==> config.mk <==
export PLATFORM = ihp-sg13g2
export DESIGN_NAME = audio_sample_scheduler
export DESIGN_NICKNAME = d
export VERILOG_FILES = /design/src/rtl/audio_sched_pkg.sv /design/src/rtl/sample_fifo.sv /design/src/rtl/audio_sample_scheduler.sv
export SDC_FILE = /design/constraint.sdc
export NUM_CORES = 1
export LEC_CHECK = 0
export BUFFER_PORTS_ARGS = -buffer_cell sg13g2_buf_2
export CORE_MARGIN = 20
export CORE_UTILIZATION = 64
export CTS_CLUSTER_SIZE = 5
export DETAILED_ROUTE_END_ITERATION = 6
export PLACE_DENSITY = 0.85
export SLEW_MARGIN = 15
export SYNTH_ARGS = -nofsm -noshare
export SYNTH_HDL_FRONTEND = slang
export SYNTH_SLANG_ARGS = --single-unit
==> constraint.sdc <==
create_clock -name clk_pixel_i -period 3.7 [get_ports clk_pixel_i]
set_input_delay 0.37 -clock clk_pixel_i [delete_from_list [all_inputs] [get_ports clk_pixel_i]]
set_output_delay 0.37 -clock clk_pixel_i [all_outputs]
set_load 0.005 [all_outputs]
==> src/rtl/audio_sched_pkg.sv <==
// Shared types and helpers for the audio sample scheduler and its FIFO.
package audio_sched_pkg;

  // Scheduler modes: FILL waits for the FIFO to half-fill, RUN streams samples.
  typedef enum logic {
    FILL = 1'b0,
    RUN  = 1'b1
  } sched_state_t;

  // Channel width for the packed stereo type. Blocks whose sample width differs
  // from this default carry stereo pairs as flat {left, right} vectors.
  localparam int SAMPLE_WIDTH = 16;

  typedef struct packed {
    logic [SAMPLE_WIDTH-1:0] left;
    logic [SAMPLE_WIDTH-1:0] right;
  } stereo_sample_t;

  // The accumulator needs one spare bit so that acc + increment cannot wrap
  // before it is compared against the modulus.
  function automatic int acc_width(input int modulus);
    return $clog2(modulus) + 1;
  endfunction

endpackage

==> src/rtl/sample_fifo.sv <==
// Synchronous FIFO with push/pop, full/empty flags and an occupancy count.
// DEPTH must be a power of two (at least 2) so that the pointers wrap naturally.
module sample_fifo #(
  parameter int DATA_WIDTH = 32,
  parameter int DEPTH      = 4
) (
  input  logic                       clk_i,
  input  logic                       reset_i,
  input  logic                       push_i,
  input  logic [DATA_WIDTH-1:0]      data_i,
  input  logic                       pop_i,
  output logic [DATA_WIDTH-1:0]      data_o,
  output logic                       full_o,
  output logic                       empty_o,
  output logic [$clog2(DEPTH):0]     level_o
);

  localparam int PTR_W = $clog2(DEPTH);
  localparam int LVL_W = PTR_W + 1;

  logic [DATA_WIDTH-1:0] mem_q [DEPTH];
  logic [PTR_W-1:0]      wr_ptr_q, wr_ptr_d;
  logic [PTR_W-1:0]      rd_ptr_q, rd_ptr_d;
  logic [LVL_W-1:0]      level_q, level_d;
  logic                  do_push;
  logic                  do_pop;

  assign full_o  = (level_q == LVL_W'(DEPTH));
  assign empty_o = (level_q == '0);
  assign level_o = level_q;
  assign data_o  = mem_q[rd_ptr_q];

  // A full FIFO refuses a push even when a pop happens in the same cycle.
  always_comb begin
    do_push  = push_i && !full_o;
    do_pop   = pop_i && !empty_o;
    wr_ptr_d = wr_ptr_q;
    rd_ptr_d = rd_ptr_q;
    level_d  = level_q;
    if (do_push) wr_ptr_d = wr_ptr_q + PTR_W'(1);
    if (do_pop)  rd_ptr_d = rd_ptr_q + PTR_W'(1);
    case ({do_push, do_pop})
      2'b10:   level_d = level_q + LVL_W'(1);
      2'b01:   level_d = level_q - LVL_W'(1);
      default: level_d = level_q;
    endcase
  end

  // Pointer and occupancy registers; reset empties the FIFO.
  always_ff @(posedge clk_i) begin
    if (reset_i) begin
      wr_ptr_q <= '0;
      rd_ptr_q <= '0;
      level_q  <= '0;
    end else begin
      wr_ptr_q <= wr_ptr_d;
      rd_ptr_q <= rd_ptr_d;
      level_q  <= level_d;
    end
  end

  // Storage array is not reset; stale contents are unreachable once the pointers clear.
  always_ff @(posedge clk_i) begin
    if (do_push) mem_q[wr_ptr_q] <= data_i;
  end

endmodule

==> src/rtl/audio_sample_scheduler.sv <==
// Audio sample scheduler: fractional phase accumulator producing a one-cycle
// sample strobe in the pixel clock domain, fed from a small stereo FIFO.
// Optional build macro AUDIO_SCHED_HOLD_LAST_EN: underrun and post-underrun
// FILL ticks repeat the last emitted sample instead of emitting silence.
module audio_sample_scheduler
  import audio_sched_pkg::*;
#(
  parameter int PIXEL_CLOCK_HZ  = 25200000,
  parameter int AUDIO_RATE      = 48000,
  parameter int AUDIO_BIT_WIDTH = 16,
  parameter int FIFO_DEPTH      = 4
) (
  input  logic                          clk_pixel_i,
  input  logic                          reset_i,
  input  logic                          src_valid_i,
  input  logic [AUDIO_BIT_WIDTH-1:0]    src_left_i,
  input  logic [AUDIO_BIT_WIDTH-1:0]    src_right_i,
  output logic                          src_ready_o,
  output logic                          sample_strobe_o,
  output logic [AUDIO_BIT_WIDTH-1:0]    sample_left_o,
  output logic [AUDIO_BIT_WIDTH-1:0]    sample_right_o,
  output logic [$clog2(FIFO_DEPTH):0]   fifo_level_o,
  output logic                          underrun_o
);

  localparam int ACC_W  = acc_width(PIXEL_CLOCK_HZ);
  localparam int LVL_W  = $clog2(FIFO_DEPTH) + 1;
  localparam int PAIR_W = 2 * AUDIO_BIT_WIDTH;

  localparam logic [ACC_W-1:0] ACC_MOD       = ACC_W'(PIXEL_CLOCK_HZ);
  localparam logic [ACC_W-1:0] ACC_INC       = ACC_W'(AUDIO_RATE);
  localparam logic [LVL_W-1:0] PREFILL_LEVEL = LVL_W'(FIFO_DEPTH / 2);

  logic [ACC_W-1:0]  acc_q, acc_d, acc_sum;
  logic              tick;
  sched_state_t      state_q, state_d;
  logic              strobe_q;
  logic [PAIR_W-1:0] sample_q, sample_d;
  logic [PAIR_W-1:0] idle_sample;
  logic              underrun_q, underrun_set;
  logic              fifo_pop;
  logic              fifo_full;
  logic              fifo_empty;
  logic [LVL_W-1:0]  fifo_level;
  logic [PAIR_W-1:0] fifo_head;

  sample_fifo #(
    .DATA_WIDTH (PAIR_W),
    .DEPTH      (FIFO_DEPTH)
  ) u_fifo (
    .clk_i   (clk_pixel_i),
    .reset_i (reset_i),
    .push_i  (src_valid_i && !fifo_full),
    .data_i  ({src_left_i, src_right_i}),
    .pop_i   (fifo_pop),
    .data_o  (fifo_head),
    .full_o  (fifo_full),
    .empty_o (fifo_empty),
    .level_o (fifo_level)
  );

`ifdef AUDIO_SCHED_HOLD_LAST_EN
  // The output register is still zero until the first RUN pop, so holding it
  // gives silence before any real data and the last sample afterwards.
  assign idle_sample = sample_q;
`else
  assign idle_sample = '0;
`endif

  assign src_ready_o     = !fifo_full;
  assign sample_strobe_o = strobe_q;
  assign sample_left_o   = sample_q[PAIR_W-1:AUDIO_BIT_WIDTH];
  assign sample_right_o  = sample_q[AUDIO_BIT_WIDTH-1:0];
  assign fifo_level_o    = fifo_level;
  assign underrun_o      = underrun_q;

  // Phase accumulator: wraps modulo the pixel clock, so ticks never drift.
  always_comb begin
    acc_sum = acc_q + ACC_INC;
    acc_d   = acc_sum;
    tick    = 1'b0;
    if (acc_sum >= ACC_MOD) begin
      tick  = 1'b1;
      acc_d = acc_sum - ACC_MOD;
    end
  end

  // Scheduler state register.
  always_ff @(posedge clk_pixel_i) begin
    if (reset_i) state_q <= FILL;
    else         state_q <= state_d;
  end

  // Enter RUN once half full (checked every cycle); fall back to FILL on an empty tick.
  always_comb begin
    state_d = state_q;
    case (state_q)
      FILL:    if (fifo_level >= PREFILL_LEVEL) state_d = RUN;
      RUN:     if (tick && fifo_empty) state_d = FILL;
      default: state_d = FILL;
    endcase
  end

  // Per-tick output selection: pop in RUN, otherwise emit the idle sample.
  always_comb begin
    fifo_pop     = 1'b0;
    underrun_set = 1'b0;
    sample_d     = sample_q;
    if (tick) begin
      case (state_q)
        RUN: begin
          if (!fifo_empty) begin
            fifo_pop = 1'b1;
            sample_d = fifo_head;
          end else begin
            underrun_set = 1'b1;
            sample_d     = idle_sample;
          end
        end
        default: sample_d = idle_sample;
      endcase
    end
  end

  // Registered accumulator, strobe, sample pair and sticky underrun flag.
  always_ff @(posedge clk_pixel_i) begin
    if (reset_i) begin
      acc_q      <= '0;
      strobe_q   <= 1'b0;
      sample_q   <= '0;
      underrun_q <= 1'b0;
    end else begin
      acc_q      <= acc_d;
      strobe_q   <= tick;
      sample_q   <= sample_d;
      underrun_q <= underrun_q | underrun_set;
    end
  end

endmodule

# == Word level (Yosys, flattened, before mapping) ==
# Memory sizes are Yosys's and may differ from the RTL's. A register that Yosys moved wholly into a read port is not among the register bits.
# Cells that the tools add are included.
# totals
in_bits,35
ff_bits,68
output_inout_bits,38
elab_cells,48
mem_count,1
mem_bits_rw,128
# op_classes
add_sub_neg,6
n_reduce_logical,8
bitwise_logic,2
muxes,18
n_lt_le_gt_ge,2
eq_ne,3
# mem_list
memory,words,width,read_ports,rd_clocked_by_memory_dff,write_ports,line,rtl
u_fifo.mem_q,4,32,1,1,1,sample_fifo.sv:21,logic [DATA_WIDTH-1:0] mem_q [DEPTH];
# ops
operator,n
32-bit 2-to-1 mux,2
"26-bit by 16-bit adder with 26-bit output, second input constant",1
"26-bit by 25-bit >= comparator with 1-bit output, second input constant",1
26-bit 2-to-1 mux,1
"26-bit by 25-bit subtractor with 26-bit output, second input constant",1
1-bit 2-to-1 mux,11
3-bit case mux with 2 select lines,1
"2-bit by 1-bit adder with 2-bit output, second input constant",2
1-bit logical AND,4
2-bit 2-to-1 mux,2
"3-bit by 1-bit adder with 3-bit output, second input constant",1
"3-bit == test, second input constant",1
"3-bit by 2-bit >= comparator with 1-bit output, second input constant",1
3-bit logical NOT,1
"3-bit by 1-bit subtractor with 3-bit output, second input constant",1
"2-bit by 1-bit == test with 1-bit output, second input constant",1
"2-bit == test, second input constant",1
1-bit logical NOT,2
1-bit case mux with 2 select lines,1
2-bit nonzero test,1
1-bit NOT,1
1-bit bitwise OR,1

# == Longest topological paths before layout ==
# logic_depth
depth_word,7
mapped_depth,12
depth_no_buf,7

# == By module ==
# Synthesis repeated with hierarchy kept, for this count alone.
# hier_totals
hier_cells,679
hier_area_um2,16151.6
# modules_own_cells
mod,instances,seq_area_each_um2,area_per_inst_um2,cells_each
sample_fifo,1,6711.5,11173.1,371
audio_sample_scheduler,1,2645.4,4978.6,308

# == Worst setup path before layout ==
# Ideal clock, no wire load.
# synth_path
path_type,register to register
from,reg acc_q[7]
to,reg u_fifo.level_q[1] (netlist: u_fifo.level_o[1])
path_stages_with_launch,11
required_ns,3.578
setup_ns,0.122
synth_period_minus_slack_ns,1.516
path_buffers,3
setup_slack_ns,2.184
t_arrival_ns,1.395
cell_sequence,dfrbpq_1 -> or3_1 -> buf_2 -> a221oi_1 -> buf_4 -> or4_1 -> buf_4 -> and2_1 -> nand2_2 -> mux2_1 -> mux2_1
# synth_via
elab_chain_len,7
# synth_lines
item,line,rtl
"start, declared",audio_sample_scheduler.sv:34,"logic [ACC_W-1:0] acc_q, acc_d, acc_sum;"
"start signal, assigned",audio_sample_scheduler.sv:128,acc_q <= '0;
"start signal, assigned",audio_sample_scheduler.sv:133,acc_q <= acc_d;
26-bit by 16-bit adder with 26-bit output (*),audio_sample_scheduler.sv:79,acc_sum = acc_q + ACC_INC;
26-bit by 25-bit >= comparator with 1-bit output (*),audio_sample_scheduler.sv:82,if (acc_sum >= ACC_MOD) begin
1-bit 2-to-1 mux (*),audio_sample_scheduler.sv:82,
1-bit 2-to-1 mux (*),audio_sample_scheduler.sv:109,if (tick) begin
1-bit logical AND (*),sample_fifo.sv:36,do_pop = pop_i && !empty_o;
2-bit by 1-bit == test with 1-bit output / 2-bit == test (equally long branches),sample_fifo.sv:42,"case ({do_push, do_pop})"
3-bit case mux with 2 select lines / 2-bit nonzero test (equally long branches),n/a,
"end signal, assigned",sample_fifo.sv:58,level_q <= level_d;
"end, declared",sample_fifo.sv:24,"logic [LVL_W-1:0] level_q, level_d;"
# Every way passes the cells marked *; elsewhere a longest branch is shown, timed or not.
# A chain may end at the register's enable or synchronous reset.

# == Worst setup path after layout ==
# layout_path
from,reg acc_q[18]
to,reg sample_q[22]
# layout_via
elab_chain_len,3
# layout_lines
item,line,rtl
26-bit by 16-bit adder with 26-bit output,audio_sample_scheduler.sv:79,
26-bit by 25-bit >= comparator with 1-bit output,audio_sample_scheduler.sv:82,
1-bit 2-to-1 mux,audio_sample_scheduler.sv:82,
"end signal, assigned",audio_sample_scheduler.sv:135,sample_q <= sample_d;
"end, declared",audio_sample_scheduler.sv:38,"logic [PAIR_W-1:0] sample_q, sample_d;"
# No other way between the ends.

==> reports/metrics.cfg <==
[drt]
ant_nets = 0
drc = 0
drt_first_pass_iters = 5
avgRoutedWirePerCell_um = 28.2
wl_mm = 27.9
drtIter0Drc = 309
vias = 5929
vias_per_cell = 5.98

[clock_tree]
clk_path_buf_depth = 3
h-tree-depth = 5
clock-sinks = 191
numCtsBuffers = 49
cts_tree = done
cts_resized = 0
root_buffer = buf_8
clk_latency_ns = 0.38
cts_hold_buf = 0
clkTransAtPathRegs_ns = 0.03
cts_setup_buffers = 0

[setup_path]
cp_max_fo = 8
r2r_setup_slack_ns = 1.46
worst_setup_path_end_kind = register
cp-start-kind = register
setup.worst_path.end = sample_q[22]
cp-startpoint = acc_q[18]
ff2ff_path_depth = 10
r2r_end = sample_q[22]
crit_type = register to register
critPathArrivalTime_ns = 2.48
crit_required_ns = 3.94
timing.rr.start = acc_q[18]

[timing]
drv_fanout = 1
worst-slew-pin-transition_ns = 0.610
finalHoldViolCount = 0
setup_viol = 0
period_needed_ns = 2.24
fmax_mhz = 446
period_share_pct = 60.5
clock_skew_ns = 0.0157
relSlewSlack_pct = 75.7
setup_tns_ns = 0
slew_viol_final = 0
rsz0062_at_grt = false

[global_route]
track_usage_pct = 9.64
grt_max_degree = 17
grt_pass1_vias = 6264
grt_overflow = 0
antenna_found_initial = 0
grt_pass1_wl_mm = 43.7

[pwr]
power_leakage_nw = 460
ir_drop_uv = 3220
p_switching_mw = 1.03
total_power_mw = 6.08
p_per_area_nw_per_um2 = 312
sequentialPowerShare_pct = 59.1
power_switching_share_pct = 17.0
comb_power_share_pct = 9.5
pwr-share-clk_pct = 31.4
p_int_mw = 5.05

[layout]
fillers = 891
layout.nets = 1028
layout_common_cells = dfrbpq_1, tiehi, mux2_1, buf_2, buf_1
syn2layout_area_growth_pct = 21.3
num_antenna_cells = 0
layout-drive-gt1-share_pct = 12.6

[floorplan]
fp.dieW_um = 198
core_um2 = 24500
initial_core_util_pct = 65.5
die_h_um = 198
nWellTaps = 0
io_pins = 73
rows = 41
dieArea_um2 = 39300

[synthesis]
ys_ff_latch = 191
netlist_area_um2 = 16000
yosysWarnings = 1
netlist_instances = 682
synth_cell_types = 35
yosysSeqAreaShare_pct = 58.4
synth_area_per_cell_um2 = 23.5

[placed_design]
place_congestion = 0.505
dp.final_hpwl_mm = 20.7
io_buffers = 72

[flow_run]
drv_cap = 0

[outcome]
violations = max-fanout violations
status = finished with violations

[hold_path]
holdPathStages = 2
hold_class = input pin to register

[synthesized netlist by cell type]
library cell	number	share of area [%]
and2_2	1	0.068
nor4_2	1	0.14
a221oi_1	3	0.27
xor2_1	4	0.36
a21oi_1	46	2.6
and4_1	3	0.27
inv_1	15	0.51
nor4_1	1	0.068
nand2b_1	4	0.23
a21o_1	2	0.16
nand2_2	1	0.068
nand3b_1	5	0.40
nor3_1	7	0.40
or4_1	2	0.18
nand3_1	42	2.4
mux4_1	32	7.6
dfrbpq_1	191	58
or2_1	3	0.17
nor3_2	1	0.10
tiehi	1	0.045
buf_4	8	0.72
nand4_1	5	0.34
xnor2_1	10	0.91
buf_8	2	0.29
buf_2	12	0.68
a22oi_1	3	0.20
and2_1	6	0.34
nor2b_1	7	0.40
buf_1	34	1.5
and3_1	1	0.079
o21ai_1	8	0.45
nor2_1	30	1.4
nand2_1	47	2.1
or3_1	3	0.24
mux2_1	141	16
[power groups by stage]
stage                     Clock (mW)  Combinational [mW]  Sequential [mW]
after floorplan                    0               0.490             3.53
after global placement             0               0.540             3.58
after detailed placement           0               0.564             3.61
after CTS                       1.92               0.576             3.59
after global routing            2.01               0.634             3.62
final                           1.91               0.580             3.59
[per-layer routing]
metal	up-vias	global-route usage, %	wire [um]
Metal1	3052	-	-
Metal2	2730	25.1	15400
Metal3	147	14.6	11700
Metal4	0	0.103	778
Metal5	-	0	0
[registers in the layout, indices dropped and copies added (netlist names), named ones only]
name             flops
u_fifo.rd_ptr_q      2
state_q              1
sample_q            32
sample_strobe_o      1
acc_q               19
u_fifo.level_o       3
u_fifo.mem_q       128
underrun_o           1
u_fifo.wr_ptr_q      2
[cells by family (layout without fill, tap and decap cells)]
| group | Yosys count | count (layout) | synth area share [%] |
|---|---|---|---|
| xor+xnor | 14 | 14 | 1.27 |
| mux | 173 | 173 | 23.6 |
| compound gates | 62 | 62 | 3.69 |
| simple gates | 170 | 170 | 9.34 |
| other cells | 1 | 191 | 0.0453 |
| flops | 191 | 191 | 58.4 |
| buf+inv | 71 | 191 | 3.75 |
[worst max-delay path, cell delays in order (launching register included)]
cell	delay, ns
dfrbpq_1	0.24
and4_1	0.22
and4_1	0.20
nand3b_1	0.09
o21ai_1	0.32
and2_2	0.23
buf_1	0.17
buf_1	0.20
buf_1	0.23
nand3_1	0.14
a21oi_1	0.09
[stage by stage]
stage	hold slack [ns]	utilization [%]	instance area, um2	cells	setup WS (ns)
floorplan	0.278	-	17400	872	2.18
global placement	0.286	73.3	17900	942	1.63
detailed placement	0.294	73.3	17900	942	1.49
CTS	0.161	79.5	19400	992	1.46
global route	0.168	79.5	19400	992	1.25
finish	0.182	79.5	19400	992	1.46
[how the worst min path moves through the flow]
stage,startpoint,slack [ns],to
2_1_floorplan,underrun_o,0.28,underrun_o
3_3_place_gp,underrun_o,0.29,underrun_o
3_5_place_dp,sample_q[11],0.29,sample_q[11]
4_1_cts,reset_i,0.16,acc_q[22]
5_1_grt,reset_i,0.17,acc_q[22]
6_report,reset_i,0.18,acc_q[22]
[cell type report]
class	count	area, um2	share of cell area (%)
clock buffer	49	1500	7.73
multi-input combinational	419	6070	31.2
sequential	191	9360	48.1
clock inverter	1	5.44	0.0280
inverter	15	81.6	0.420
timing repair buffer	126	1050	5.37
tie	191	1390	7.13
Note: power is estimated with default switching activity, not from simulation.
